File: src/rtl/uart_alu_cmd_ctrl.sv
// -----------------------------------------------------------------------------
// uart_alu_cmd_ctrl
//   Command controller that sits between uart_rx/uart_tx and the combinational
//   ALU. It decodes command bytes and assembles the N-bit operands A/B and the
//   opcode. On a result request it returns the ALU result over TX, LSB byte
//   first. If any operand or the opcode has not been loaded yet, it returns a
//   single NAK byte instead.
//
// Ports
//   clk           in   1     system clock, rising edge
//   rst           in   1     asynchronous reset, active low
//   i_data_rx     in   8     received byte, valid with i_rx_valid
//   i_rx_valid    in   1     one-cycle pulse, new byte on i_data_rx
//   i_tx_done     in   1     one-cycle pulse, uart_tx finished its byte
//   i_alu_result  in   N     ALU result for the current o_A/o_B/o_op
//   o_A           out  N     committed operand A
//   o_B           out  N     committed operand B
//   o_op          out  OP_W  committed opcode
//   o_tx_data     out  8     byte for uart_tx, held until i_tx_done
//   o_tx_start    out  1     one-cycle pulse, start sending o_tx_data
//   o_err         out  1     one-cycle pulse, unknown command or timeout
// -----------------------------------------------------------------------------
module uart_alu_cmd_ctrl #(
  parameter int         N       = 16,
  parameter int         OP_W    = 6,
  parameter logic [7:0] CMD_A   = 8'h01,
  parameter logic [7:0] CMD_B   = 8'h02,
  parameter logic [7:0] CMD_OP  = 8'h03,
  parameter logic [7:0] CMD_R   = 8'h04,
  parameter logic [7:0] NAK     = 8'hEE,
  parameter int         TIMEOUT = 50000
) (
  input  logic            clk,
  input  logic            rst,
  input  logic [7:0]      i_data_rx,
  input  logic            i_rx_valid,
  input  logic            i_tx_done,
  input  logic [N-1:0]    i_alu_result,
  output logic [N-1:0]    o_A,
  output logic [N-1:0]    o_B,
  output logic [OP_W-1:0] o_op,
  output logic [7:0]      o_tx_data,
  output logic            o_tx_start,
  output logic            o_err
);

  localparam int BYTES = N / 8;
  localparam int CNT_W = $clog2(BYTES + 1);
  localparam int TMO_W = $clog2(TIMEOUT);
  localparam logic [CNT_W-1:0] LAST_BYTE = CNT_W'(BYTES - 1);
  localparam logic [TMO_W-1:0] TMO_MAX   = TMO_W'(TIMEOUT - 1);

  typedef enum logic [2:0] {IDLE, LOAD_A, LOAD_B, LOAD_OP, SEND, WAIT_DONE} state_t;

  state_t            state, state_n;
  logic [N-1:0]      shadow, shadow_n, merged;
  logic [N-1:0]      a_n, b_n;
  logic [OP_W-1:0]   op_n;
  logic              fa, fb, fop, fa_n, fb_n, fop_n;
  logic [CNT_W-1:0]  byte_cnt, byte_cnt_n;
  logic [TMO_W-1:0]  tmo, tmo_n;
  logic [N-1:0]      tx_shift, tx_shift_n;
  logic [CNT_W-1:0]  tx_cnt, tx_cnt_n;
  logic [7:0]        tx_data_n;
  logic              tx_start_n, err_n;

  // Next-state and next-output logic. Every register has a "next" value
  // here, so all outputs come straight from flops.
  always_comb begin
    state_n    = state;
    shadow_n   = shadow;
    a_n        = o_A;
    b_n        = o_B;
    op_n       = o_op;
    fa_n       = fa;
    fb_n       = fb;
    fop_n      = fop;
    byte_cnt_n = byte_cnt;
    tmo_n      = tmo;
    tx_shift_n = tx_shift;
    tx_cnt_n   = tx_cnt;
    tx_data_n  = o_tx_data;
    tx_start_n = 1'b0;
    err_n      = 1'b0;

    // The operand being assembled, with the incoming byte placed at byte_cnt.
    // The last byte is merged here directly, so the committed operand is
    // updated on the same edge that captures that byte.
    merged = shadow;
    for (int i = 0; i < BYTES; i++) begin
      if (byte_cnt == CNT_W'(i)) merged[i*8 +: 8] = i_data_rx;
    end

    case (state)
      IDLE: begin
        if (i_rx_valid) begin
          byte_cnt_n = '0;
          tmo_n      = '0;
          case (i_data_rx)
            CMD_A:  state_n = LOAD_A;
            CMD_B:  state_n = LOAD_B;
            CMD_OP: state_n = LOAD_OP;
            CMD_R: begin
              // Snapshot the result so later operand loads cannot corrupt
              // a transfer that is already in progress.
              if (fa && fb && fop) begin
                tx_shift_n = i_alu_result;
                tx_cnt_n   = CNT_W'(BYTES);
              end else begin
                tx_shift_n = N'(NAK);
                tx_cnt_n   = CNT_W'(1);
              end
              state_n = SEND;
            end
            default: err_n = 1'b1;
          endcase
        end
      end

      LOAD_A, LOAD_B, LOAD_OP: begin
        // A received byte takes priority over a timeout in the same cycle.
        if (i_rx_valid) begin
          tmo_n = '0;
          if (state == LOAD_OP) begin
            op_n    = i_data_rx[OP_W-1:0];
            fop_n   = 1'b1;
            state_n = IDLE;
          end else if (byte_cnt == LAST_BYTE) begin
            if (state == LOAD_A) begin
              a_n  = merged;
              fa_n = 1'b1;
            end else begin
              b_n  = merged;
              fb_n = 1'b1;
            end
            state_n = IDLE;
          end else begin
            shadow_n   = merged;
            byte_cnt_n = byte_cnt + CNT_W'(1);
          end
        end else if (tmo == TMO_MAX) begin
          err_n   = 1'b1;
          state_n = IDLE;
        end else begin
          tmo_n = tmo + TMO_W'(1);
        end
      end

      SEND: begin
        tx_data_n  = tx_shift[7:0];
        tx_start_n = 1'b1;
        state_n    = WAIT_DONE;
      end

      WAIT_DONE: begin
        if (i_tx_done) begin
          tx_shift_n = tx_shift >> 8;
          tx_cnt_n   = tx_cnt - CNT_W'(1);
          state_n    = (tx_cnt == CNT_W'(1)) ? IDLE : SEND;
        end
      end

      default: state_n = IDLE;
    endcase
  end

  // State and output registers, cleared asynchronously.
  always_ff @(posedge clk or negedge rst) begin
    if (!rst) begin
      state      <= IDLE;
      shadow     <= '0;
      o_A        <= '0;
      o_B        <= '0;
      o_op       <= '0;
      fa         <= 1'b0;
      fb         <= 1'b0;
      fop        <= 1'b0;
      byte_cnt   <= '0;
      tmo        <= '0;
      tx_shift   <= '0;
      tx_cnt     <= '0;
      o_tx_data  <= '0;
      o_tx_start <= 1'b0;
      o_err      <= 1'b0;
    end else begin
      state      <= state_n;
      shadow     <= shadow_n;
      o_A        <= a_n;
      o_B        <= b_n;
      o_op       <= op_n;
      fa         <= fa_n;
      fb         <= fb_n;
      fop        <= fop_n;
      byte_cnt   <= byte_cnt_n;
      tmo        <= tmo_n;
      tx_shift   <= tx_shift_n;
      tx_cnt     <= tx_cnt_n;
      o_tx_data  <= tx_data_n;
      o_tx_start <= tx_start_n;
      o_err      <= err_n;
    end
  end

endmodule
File: config.mk
export PLATFORM = asap7
export DESIGN_NAME = uart_alu_cmd_ctrl
export DESIGN_NICKNAME = d
export VERILOG_FILES = /design/src/rtl/uart_alu_cmd_ctrl.sv
export SDC_FILE = /design/constraint.sdc
export NUM_CORES = 1
export LEC_CHECK = 0
export BUFFER_PORTS_ARGS = -buffer_cell BUFx2_ASAP7_75t_R
export CAP_MARGIN = 30
export CORE_ASPECT_RATIO = 0.7
export CORE_MARGIN = 1.2
export CORE_UTILIZATION = 33
export CORNER = TC
export DETAILED_ROUTE_END_ITERATION = 12
export SLEW_MARGIN = 20
export SYNTH_ARGS = -nofsm -noshare
export SYNTH_HDL_FRONTEND = slang
export SYNTH_SLANG_ARGS = --single-unit
File: constraint.sdc
# times in ps, capacitances in fF
create_clock -name clk -period 290 [get_ports clk]
set_clock_uncertainty 5 [all_clocks]
set_input_delay 58 -clock clk [delete_from_list [all_inputs] [get_ports clk]]
set_output_delay 58 -clock clk [all_outputs]
set_load 1 [all_outputs]
==> results of run 1 <==
==> logic make-up after synthesis <==
family / after synthesis
AOI/OAI and AO/OA: 143
xor gates and xnor gates: 3
adders and majority gates: 1
buffers and inverters: 109
DFF: 98
other: 1
and+or+nand+nor: 152
==> layout by cell type, fill, tap and decap left out, types with 13 or more instances in the layout <==
cell and count:
NAND2x1 32, OA21x2 68, AND3x1 17, OR2x2 22
AO21x1 34, INVx1 79, OR4x1 19, OR3x1 16
NOR2x1 18, BUFx2 78, DFFASRHQNx1 98, BUFx3 56
TIEHIx1 98, OR5x1 13
==> sequential cells by signal (all words and copies together), names as in the netlist <==
register / cells
byte_cnt: 2
fa: 1
fb: 1
fop: 1
o_A: 16
o_B: 16
o_err: 1
o_op: 6
o_tx_data: 8
o_tx_start: 1
shadow: 8
state: 3
tmo: 16
tx_cnt: 2
tx_shift: 16
==> layer usage <==
metal | part of all wire [%] | track usage [%] | vias to the layer above
M1 | - | - | 2063
M2 | 42 | 16.6 | 3113
M3 | 46 | 12.7 | 315
M4 | 9.2 | 2.44 | 57
M5 | 2.9 | 1.78 | 0
M6 | 0 | 0 | 0
M7 | 0 | 0 | -
==> critical path: cells and delay by family (launching register included) <==
kind	cells	cell delay (ps)
buf+inv	2	50
simple gates	3	100
flops	1	66
compound gates	2	51
==> power by group <==
| part | internal (mW) | total [mW] | leakage (nW) | switching, mW |
|---|---|---|---|---|
| combinational | 0.311 | 0.608 | 53.4 | 0.297 |
| clock | 0.0747 | 0.236 | 2.13 | 0.161 |
| sequential | 0.485 | 0.548 | 16.3 | 0.0631 |
==> how the worst max path moves through the flow <==
stage	startpoint	to	slack, ps
2_1_floorplan	tmo[4]	tmo[15]	-32
6_report	tmo[4]	tmo[0]	-1
3_5_place_dp	i_data_rx[3]	tx_cnt[0]	-25
3_3_place_gp	i_data_rx[3]	tx_shift[6]	-22
4_1_cts	tmo[4]	tmo[11]	-0.6
5_1_grt	tmo[4]	tmo[11]	-8
==> repair_timing <==
item / in CTS / in global routing
hold endpoints to repair: 29 / 0
setup buffers: 1 / 4
gates cloned: 0 / 0
endpoints found under the setup margin: 16 / 30
hold buffers: 4 / 0
pin swaps: 6 / 8
gates resized for setup: 3 / 2
==> cell type report <==
cell class / instances / area (µm²) / share of cell area [%]
Inverter: 79 / 3.46 / 3.75
Timing Repair Buffer: 144 / 12.0 / 13.1
Tie cell: 98 / 4.29 / 4.65
Clock inverter: 7 / 1.40 / 1.52
Multi-Input combinational cell: 299 / 30.3 / 32.9
Tap cell: 90 / 2.62 / 2.85
Clock buffer: 9 / 0.919 / 0.996
Sequential cell: 98 / 37.1 / 40.3
==> stage by stage <==
| stage | area, µm² | power, mW |
|---|---|---|
| floorplan | 77.3 | 0.985 |
| global placement | 88.9 | 1.16 |
| detailed placement | 88.9 | 1.17 |
| CTS | 91.8 | 1.40 |
| global route | 92.2 | 1.45 |
| finish | 92.2 | 1.39 |
==> impl_metrics.py, run 1 <==
metrics = {
    "logic_synthesis": {
        "yosys-top-cells-count": "DFFASRHQNx1, INVx1, OA21x2",
        "yosysWarnings": 1,
        "yosys.area_share.adder_pct": 0.180,
        "synthSimpleGateAreaFrac_pct": 19.5,
        "ys.flop_type": "DFFASRHQNx1",
        "synth_top_area_cell": "DFFASRHQNx1",
        "yosysTopAreaCellShare_pct": 50.9,
        "syn_avg_cell_area_um2": 0.144,
        "synth_compound_area_share_pct": 20.9,
        "syn-cell-area_um2": 73.0,
        "synth_cells": 507,
        "synthArstFlopShare_pct": 100,
        "synth.most_common_cell": "DFFASRHQNx1",
        "yosys.area_share.xor_xnor_pct": 0.659,
        "synthDistinctLibCells": 32,
        "synth-seq-cells": 98,
        "yosysSeqAreaShare_pct": 50.9,
        "synth_comb_area_leader": "compound AO/OA/AOI/OAI gates",
        "yosys-top-cells-area": "DFFASRHQNx1, OA21x2, INVx1",
    },
    "setup_path": {
        "worstRegToRegCells": 7,
        "crit_chain": "BUFx3 > AND4x1 > AND5x2 > AO21x2 > BUFx6f > AND2x2 > AO21x1",
        "critPathMaxFanout": 10,
        "reg2reg_slack_ps": -1,
        "worstPathArrival_ps": 337,
        "r2r_start": "tmo[4]",
        "startpoint_type": "flop",
        "r2r-end": "tmo[0]",
        "crit_path_end_kind": "flop",
        "required_ps": 336,
        "slowest_stage": "DFFASRHQNx1",
        "cpPeakStageDelay_ps": 66,
        "path_class": "reg -> reg",
    },
    "global_route": {
        "grt_usage_pct": 6.82,
        "grt_pass1_wl_mm": 2.65,
        "grt_pass1_vias": 5173,
        "grt_overflow": 0,
        "grt_max_degree": 38,
    },
    "place": {
        "place_inst": 799,
        "dpl.hpwl_mm": 1.26,
        "dp_slack_ps": -24.6,
        "port_buffers": 75,
        "place.gp.congestion": 0.549,
    },
    "detailed_routing": {
        "route.detailed.drc": 0,
        "vias": 5548,
        "ant_nets": 0,
        "m4_length_um": 155,
        "dr.pass1.iters": 4,
        "wl_m2_um": 706,
        "drt_iter0_drc": 175,
        "via_per_inst": 6.73,
        "drt_wl_total_mm": 1.68,
        "dr_wl_m3_um": 771,
        "wl_per_cell_um": 2.04,
    },
    "die": {
        "fp-row-count": 45,
        "die_h_um": 14.8,
        "ios": 76,
        "die_x_um": 20.2,
        "die_area_um2": 299,
        "core_um2": 215,
        "initial_core_util_pct": 33.9,
    },
    "cts": {
        "clk_path_buf_depth": 2,
        "clkLatencyLatePin_ps": 69,
        "root_buffer": "BUFx4",
        "cts_tree": "built",
        "cts.sinks": 98,
        "path_clk_slew_ps": 32,
        "htreeDepth": 3,
        "cts_buffers": 9,
    },
    "run_status": {
        "violations": "setup timing",
        "status": "finished, violations left",
    },
    "timing": {
        "holdWs_ps": 1.03,
        "grt_setup_unrepaired": "yes",
        "tns_ps": -2.83,
        "fmax_ghz": 3.43,
        "slew_violations": 0,
        "tightest_slew_ps": 112,
        "period_minus_slack_ps": 291,
        "max_slew_margin_pct": 65.1,
        "finalSetupViolations": 3,
        "finalCritPeriodShare_pct": 100,
        "setup_ws_ps": -1.19,
        "hold_viol_final": 0,
    },
    "pwr": {
        "total_leakage_power_nw": 71.8,
        "p_per_area_nw_per_um2": 15100,
        "ir_drop_mv": 3.81,
    },
    "cells_and_area": {
        "layout-drive-gt1-share_pct": 37.5,
        "n_fill_cell": 1089,
        "fin_util_pct": 42.8,
        "final_nets": 757,
        "antenna_cells": 0,
        "area_growth_pct": 26.4,
        "stdcell_count": 824,
    },
    "hold_path": {
        "hold_class": "in -> async",
    },
    "job": {
        "max-cap-violations": 0,
    },
}
(Power assumes the default switching activity.)
==> inputs of run 2 (changes only) <==
--- a/config.mk
+++ b/config.mk
@@ -12,6 +12,8 @@
 export CORE_UTILIZATION = 33
 export CORNER = TC
 export DETAILED_ROUTE_END_ITERATION = 12
+export REMOVE_ABC_BUFFERS = 1
+export SETUP_SLACK_MARGIN = 15.0
 export SLEW_MARGIN = 20
 export SYNTH_ARGS = -nofsm -noshare
 export SYNTH_HDL_FRONTEND = slang
==> run 2 against run 1 <==
Against the previous run: the run still ends with setup timing unresolved; cell count is 2.9% higher; sequential power hardly changed; fmax is 2.3% lower; first-iteration DRC count is 27% lower; largest power group unchanged; cell area is 3.5% higher; setup slack worse by 6.9 ps; critical path depth is 1 lower; global-route usage is 0.080 points lower; sequential cell count stayed put.
==> impl_metrics.py, run 2 (synthesized netlist as in run 1, its figures left out) <==
metrics = {
    "setup_path": {
        "reg2reg_slack_ps": -8,
        "crit_path_end_kind": "flop",
        "worstPathArrival_ps": 360,
        "path_class": "reg -> reg",
        "critPathMaxFanout": 4,
        "required_ps": 352,
        "startpoint_type": "flop",
    },
    "die": {
        "die_x_um": 20.2,
        "initial_core_util_pct": 33.9,
        "die_area_um2": 299,
        "fp-row-count": 45,
        "core_um2": 215,
        "ios": 76,
        "die_h_um": 14.8,
    },
    "timing": {
        "tightest_slew_ps": 94.7,
        "grt_setup_unrepaired": "yes",
        "hold_viol_final": 0,
        "finalSetupViolations": 8,
        "slew_violations": 0,
        "holdWs_ps": 5.19,
        "period_minus_slack_ps": 298,
        "setup_ws_ps": -8.07,
        "max_slew_margin_pct": 70.4,
        "fmax_ghz": 3.35,
        "finalCritPeriodShare_pct": 103,
    },
    "detailed_routing": {
        "dr.pass1.iters": 3,
        "ant_nets": 0,
        "drt_wl_total_mm": 1.69,
        "dr_wl_m3_um": 765,
        "via_per_inst": 6.75,
        "wl_per_cell_um": 1.99,
        "vias": 5724,
        "route.detailed.drc": 0,
        "drt_iter0_drc": 127,
        "wl_m2_um": 722,
        "m4_length_um": 153,
    },
    "cts": {
        "cts_buffers": 9,
        "cts_tree": "built",
        "root_buffer": "BUFx4",
        "htreeDepth": 3,
        "cts.sinks": 98,
        "clk_path_buf_depth": 2,
        "path_clk_slew_ps": 34,
        "clkLatencyLatePin_ps": 70,
    },
    "pwr": {
        "power_mw": 1.45,
        "p_per_area_nw_per_um2": 15200,
        "total_leakage_power_nw": 77.6,
        "ir_drop_mv": 3.54,
    },
    "place": {
        "place_inst": 801,
        "dpl.hpwl_mm": 1.22,
        "port_buffers": 75,
        "place.gp.congestion": 0.535,
    },
    "cells_and_area": {
        "final_nets": 781,
        "mostFrequentLayoutCells": "DFFASRHQNx1, TIEHIx1, BUFx2",
        "antenna_cells": 0,
        "layout-drive-gt1-share_pct": 41.8,
        "area_growth_pct": 30.8,
        "stdcell_count": 848,
        "n_fill_cell": 1095,
        "multi_input_area_um2": 31.1,
        "ff_latch_area_um2": 37.1,
        "fin_util_pct": 44.3,
    },
    "hold_path": {
        "hold_class": "in -> reg",
    },
    "global_route": {
        "grt_max_degree": 37,
        "grt_overflow": 0,
        "grt_usage_pct": 6.74,
        "grt_pass1_vias": 5162,
        "grt_pass1_wl_mm": 2.63,
    },
    "run_status": {
        "status": "finished, violations left",
        "violations": "setup timing",
    },
    "job": {
        "max-cap-violations": 0,
    },
}
## run 2: through the flow
step	TNS [ps]	worst slack, ps	instance area [µm²]
finish	-27.7	-8.07	95.4
global route	-77.2	-12.2	95.4
CTS	-22.3	-5.90	92.6
detailed placement	-449	-25.2	89.0
global placement	-354	-19.4	89.0
floorplan	-3261	-101	75.0
## run 2: final cells by class
cell class                 count  share of cell area, %
clock buffer                  10                   1.04
timing repair buffer         168                   15.4
clock inverter                 6                   1.19
sequential                    98                   38.9
tap                           90                   2.75
inverter                      79                   3.65
multi-input combinational    299                   32.6
tie                           98                   4.49
## run 2: worst max-delay path: stages (launching register included)
cell         delay, ps
DFFASRHQNx1         71
OR5x1               51
OR4x1               51
BUFx3               27
OR4x1               41
AO221x1             31
OA21x2              18
## run 2: final timing paths
path / start / cells past startpoint / endpoint
min in group asynchronous: rst / 3 / o_A[6]
worst max register to register: tmo[4] / 6 / tmo[11]
worst min-delay path: i_tx_done / 3 / state[2]
worst max-delay path: tmo[4] / 6 / tmo[11]
max in group asynchronous: rst / 4 / tmo[3]
worst min register to register: fa / 1 / fa
## run 2: report_power, final
group / internal, mW / switching, mW / leakage, nW
logic: 0.357 / 0.311 / 59.3
registers: 0.486 / 0.0659 / 16.3
clock network: 0.0757 / 0.158 / 2.06
total: 0.918 / 0.534 / 77.6
## run 2: routing by layer
layer	part of all wire [%]	vias up	track usage, %
M1	-	2111	-
M2	43	3227	17.2
M3	45	337	12.0
M4	9.0	49	2.21
M5	2.9	0	1.80
M6	0	0	0
M7	0	-	0
## run 2: repair_timing
action / CTS / global route
setup buffers: 10 / 15
setup endpoints to repair: 75 / 58
hold endpoints to repair: 28 / 4
pin swaps: 18 / 28
hold buffers: 3 / 2
cloned: 0 / 2
resized for setup: 12 / 26
==> inputs of run 3 (changes only) <==
--- a/config.mk
+++ b/config.mk
@@ -12,6 +12,8 @@
 export CORE_UTILIZATION = 33
 export CORNER = TC
 export DETAILED_ROUTE_END_ITERATION = 12
+export HOLD_SLACK_MARGIN = 12.0
+export PLACE_DENSITY = 0.59
 export REMOVE_ABC_BUFFERS = 1
 export SETUP_SLACK_MARGIN = 15.0
 export SLEW_MARGIN = 20
==> run 3 against run 2 <==
Against the previous run: the flow still finishes with violations (setup timing); core utilization fell by 0.92 points; sequential cell count did not move; total power fell by 2.4%; via count fell by 1.3%; critical path depth did not move; wire length rose by 0.41%; combinational power fell by 4.9%; largest power group unchanged.
==> impl_metrics.py, run 3 (synthesized netlist as in run 1, its figures left out) <==
metrics = {
    "run_status": {
        "status": "finished, violations left",
        "violations": "setup timing",
    },
    "timing": {
        "hold_viol_final": 0,
        "holdWs_ps": 19.6,
        "fmax_ghz": 3.40,
        "tightest_slew_ps": 95.2,
        "setup_ws_ps": -4.06,
        "finalSetupViolations": 3,
        "tns_ps": -6.09,
        "period_minus_slack_ps": 294,
        "slew_violations": 0,
        "grt_setup_unrepaired": "yes",
        "finalCritPeriodShare_pct": 101,
        "max_slew_margin_pct": 70.3,
    },
    "die": {
        "die_area_um2": 299,
        "fp-row-count": 45,
        "ios": 76,
        "die_x_um": 20.2,
        "die_h_um": 14.8,
        "core_um2": 215,
        "initial_core_util_pct": 33.9,
    },
    "setup_path": {
        "critPathMaxFanout": 5,
        "r2r-end": "tmo[11]",
        "worstRegToRegCells": 6,
        "required_ps": 350,
        "path_buf_inv": 1,
        "cpMostUsedCell": "OR4x1",
        "crit_chain": "OR5x1 > OR4x1 > BUFx3 > OR4x1 > AO221x1 > OA21x2",
        "cpPeakStageDelay_ps": 65,
        "critical-path-top-delay-family": "simple AND/OR/NAND/NOR gates",
        "worstPathArrival_ps": 354,
        "slowest_stage": "DFFASRHQNx1",
        "path_class": "reg -> reg",
        "reg2reg_slack_ps": -4,
        "startpoint_type": "flop",
        "crit_path_end_kind": "flop",
        "r2r_start": "tmo[4]",
    },
    "detailed_routing": {
        "vias": 5647,
        "dr.pass1.iters": 4,
        "route.detailed.drc": 0,
        "maxUsedRoutingLayer": "M5",
        "m4_length_um": 163,
        "ant_nets": 0,
        "wl_per_cell_um": 2.01,
        "drt_wl_total_mm": 1.70,
        "wl_m2_um": 702,
        "dr_wl_m3_um": 781,
        "via_per_inst": 6.69,
        "drt_iter0_drc": 162,
    },
    "cells_and_area": {
        "layout-drive-gt1-share_pct": 39.1,
        "area_growth_pct": 28.1,
        "fin_util_pct": 43.4,
        "n_fill_cell": 1087,
        "antenna_cells": 0,
        "final_nets": 777,
        "mostFrequentLayoutCells": "DFFASRHQNx1, TIEHIx1, BUFx2",
    },
    "global_route": {
        "grt_pass1_wl_mm": 2.63,
        "grt_pass1_vias": 5221,
        "grt_max_degree": 37,
        "grt_overflow": 0,
        "grt_usage_pct": 6.81,
    },
    "cts": {
        "path_clk_slew_ps": 29,
        "root_buffer": "BUFx4",
        "htreeDepth": 3,
        "clkLatencyLatePin_ps": 68,
        "clk_path_buf_depth": 2,
        "cts_tree": "built",
        "cts.sinks": 98,
        "cts_buffers": 9,
    },
    "place": {
        "dp_slack_ps": -19.8,
        "dpl.hpwl_mm": 1.22,
        "place.gp.congestion": 0.529,
        "port_buffers": 75,
    },
    "pwr": {
        "total_leakage_power_nw": 74.7,
        "ir_drop_mv": 3.80,
        "p_per_area_nw_per_um2": 15200,
    },
    "hold_path": {
        "hp-start": "i_rx_valid",
        "holdPathEnd": "o_err",
        "min_path_cells": 2,
        "hold_class": "in -> reg",
    },
    "job": {
        "max-cap-violations": 0,
    },
}
==> run 3: cell count changes in the layout (fill, tap and decap cells not counted), sizes merged <==
cell     before  now
BUF         178  176
CKINVDC       2    0
==> run 3: how the worst max path moves through the flow <==
| stage | slack [ps] | cells past startpoint | to | startpoint |
|---|---|---|---|---|
| finish | -4 | 6 | tmo[11] | tmo[4] |
| global placement | -19 | 8 | tx_shift[3] | i_data_rx[3] |
| global route | -10 | 6 | tmo[11] | tmo[4] |
| detailed placement | -20 | 7 | tx_cnt[0] | i_data_rx[3] |
| floorplan | -101 | 5 | tx_cnt[0] | state[1] |
| CTS | -4 | 6 | tmo[11] | tmo[0] |
==> run 3: metrics by stage <==
step / std cells / power [mW] / instance area (µm²)
3_5_place_dp: 798 / 1.17 / 88.9
5_1_grt: 844 / 1.47 / 93.4
6_report: 844 / 1.42 / 93.4
4_1_cts: 836 / 1.42 / 92.6
2_1_floorplan: 574 / 0.958 / 75.0
3_3_place_gp: 798 / 1.16 / 88.9
==> run 3: final cells by class <==
type	instances	area (µm²)	share of cell area [%]
Inverter	79	3.47	3.71
Timing Repair Buffer	164	14.0	15.0
Tap cell	90	2.62	2.81
Multi-Input combinational cell	299	30.2	32.3
Tie cell	98	4.29	4.59
Clock buffer	12	1.37	1.47
Clock inverter	4	0.394	0.421
Sequential cell	98	37.1	39.8
==> run 3: what timing repair did <==
item	4_1_cts	5_1_grt
cloned	0	1
setup buffers	9	5
setup endpoints to repair	40	72
endpoints found under the hold margin	41	2
hold buffers	13	2
pin swaps	11	4
resized for setup	2	7
==> run 3: per-layer routing <==
layer / up-vias / track usage (%)
M2: 3158 / 16.8
M4: 50 / 2.17
M5: 0 / 1.88
M7: - / 0
M6: 0 / 0
M1: 2103 / -
M3: 336 / 12.6
==> run 3: worst register-to-register path: stages (launching register included) <==
cell,delay [ps]
DFFASRHQNx1,65
OR5x1,55
OR4x1,47
BUFx3,29
OR4x1,43
AO221x1,31
OA21x2,18
==> run 3: report_power, final <==
group / switching (mW) / internal (mW)
sequential: 0.0600 / 0.486
combinational: 0.305 / 0.330
clock: 0.143 / 0.0935
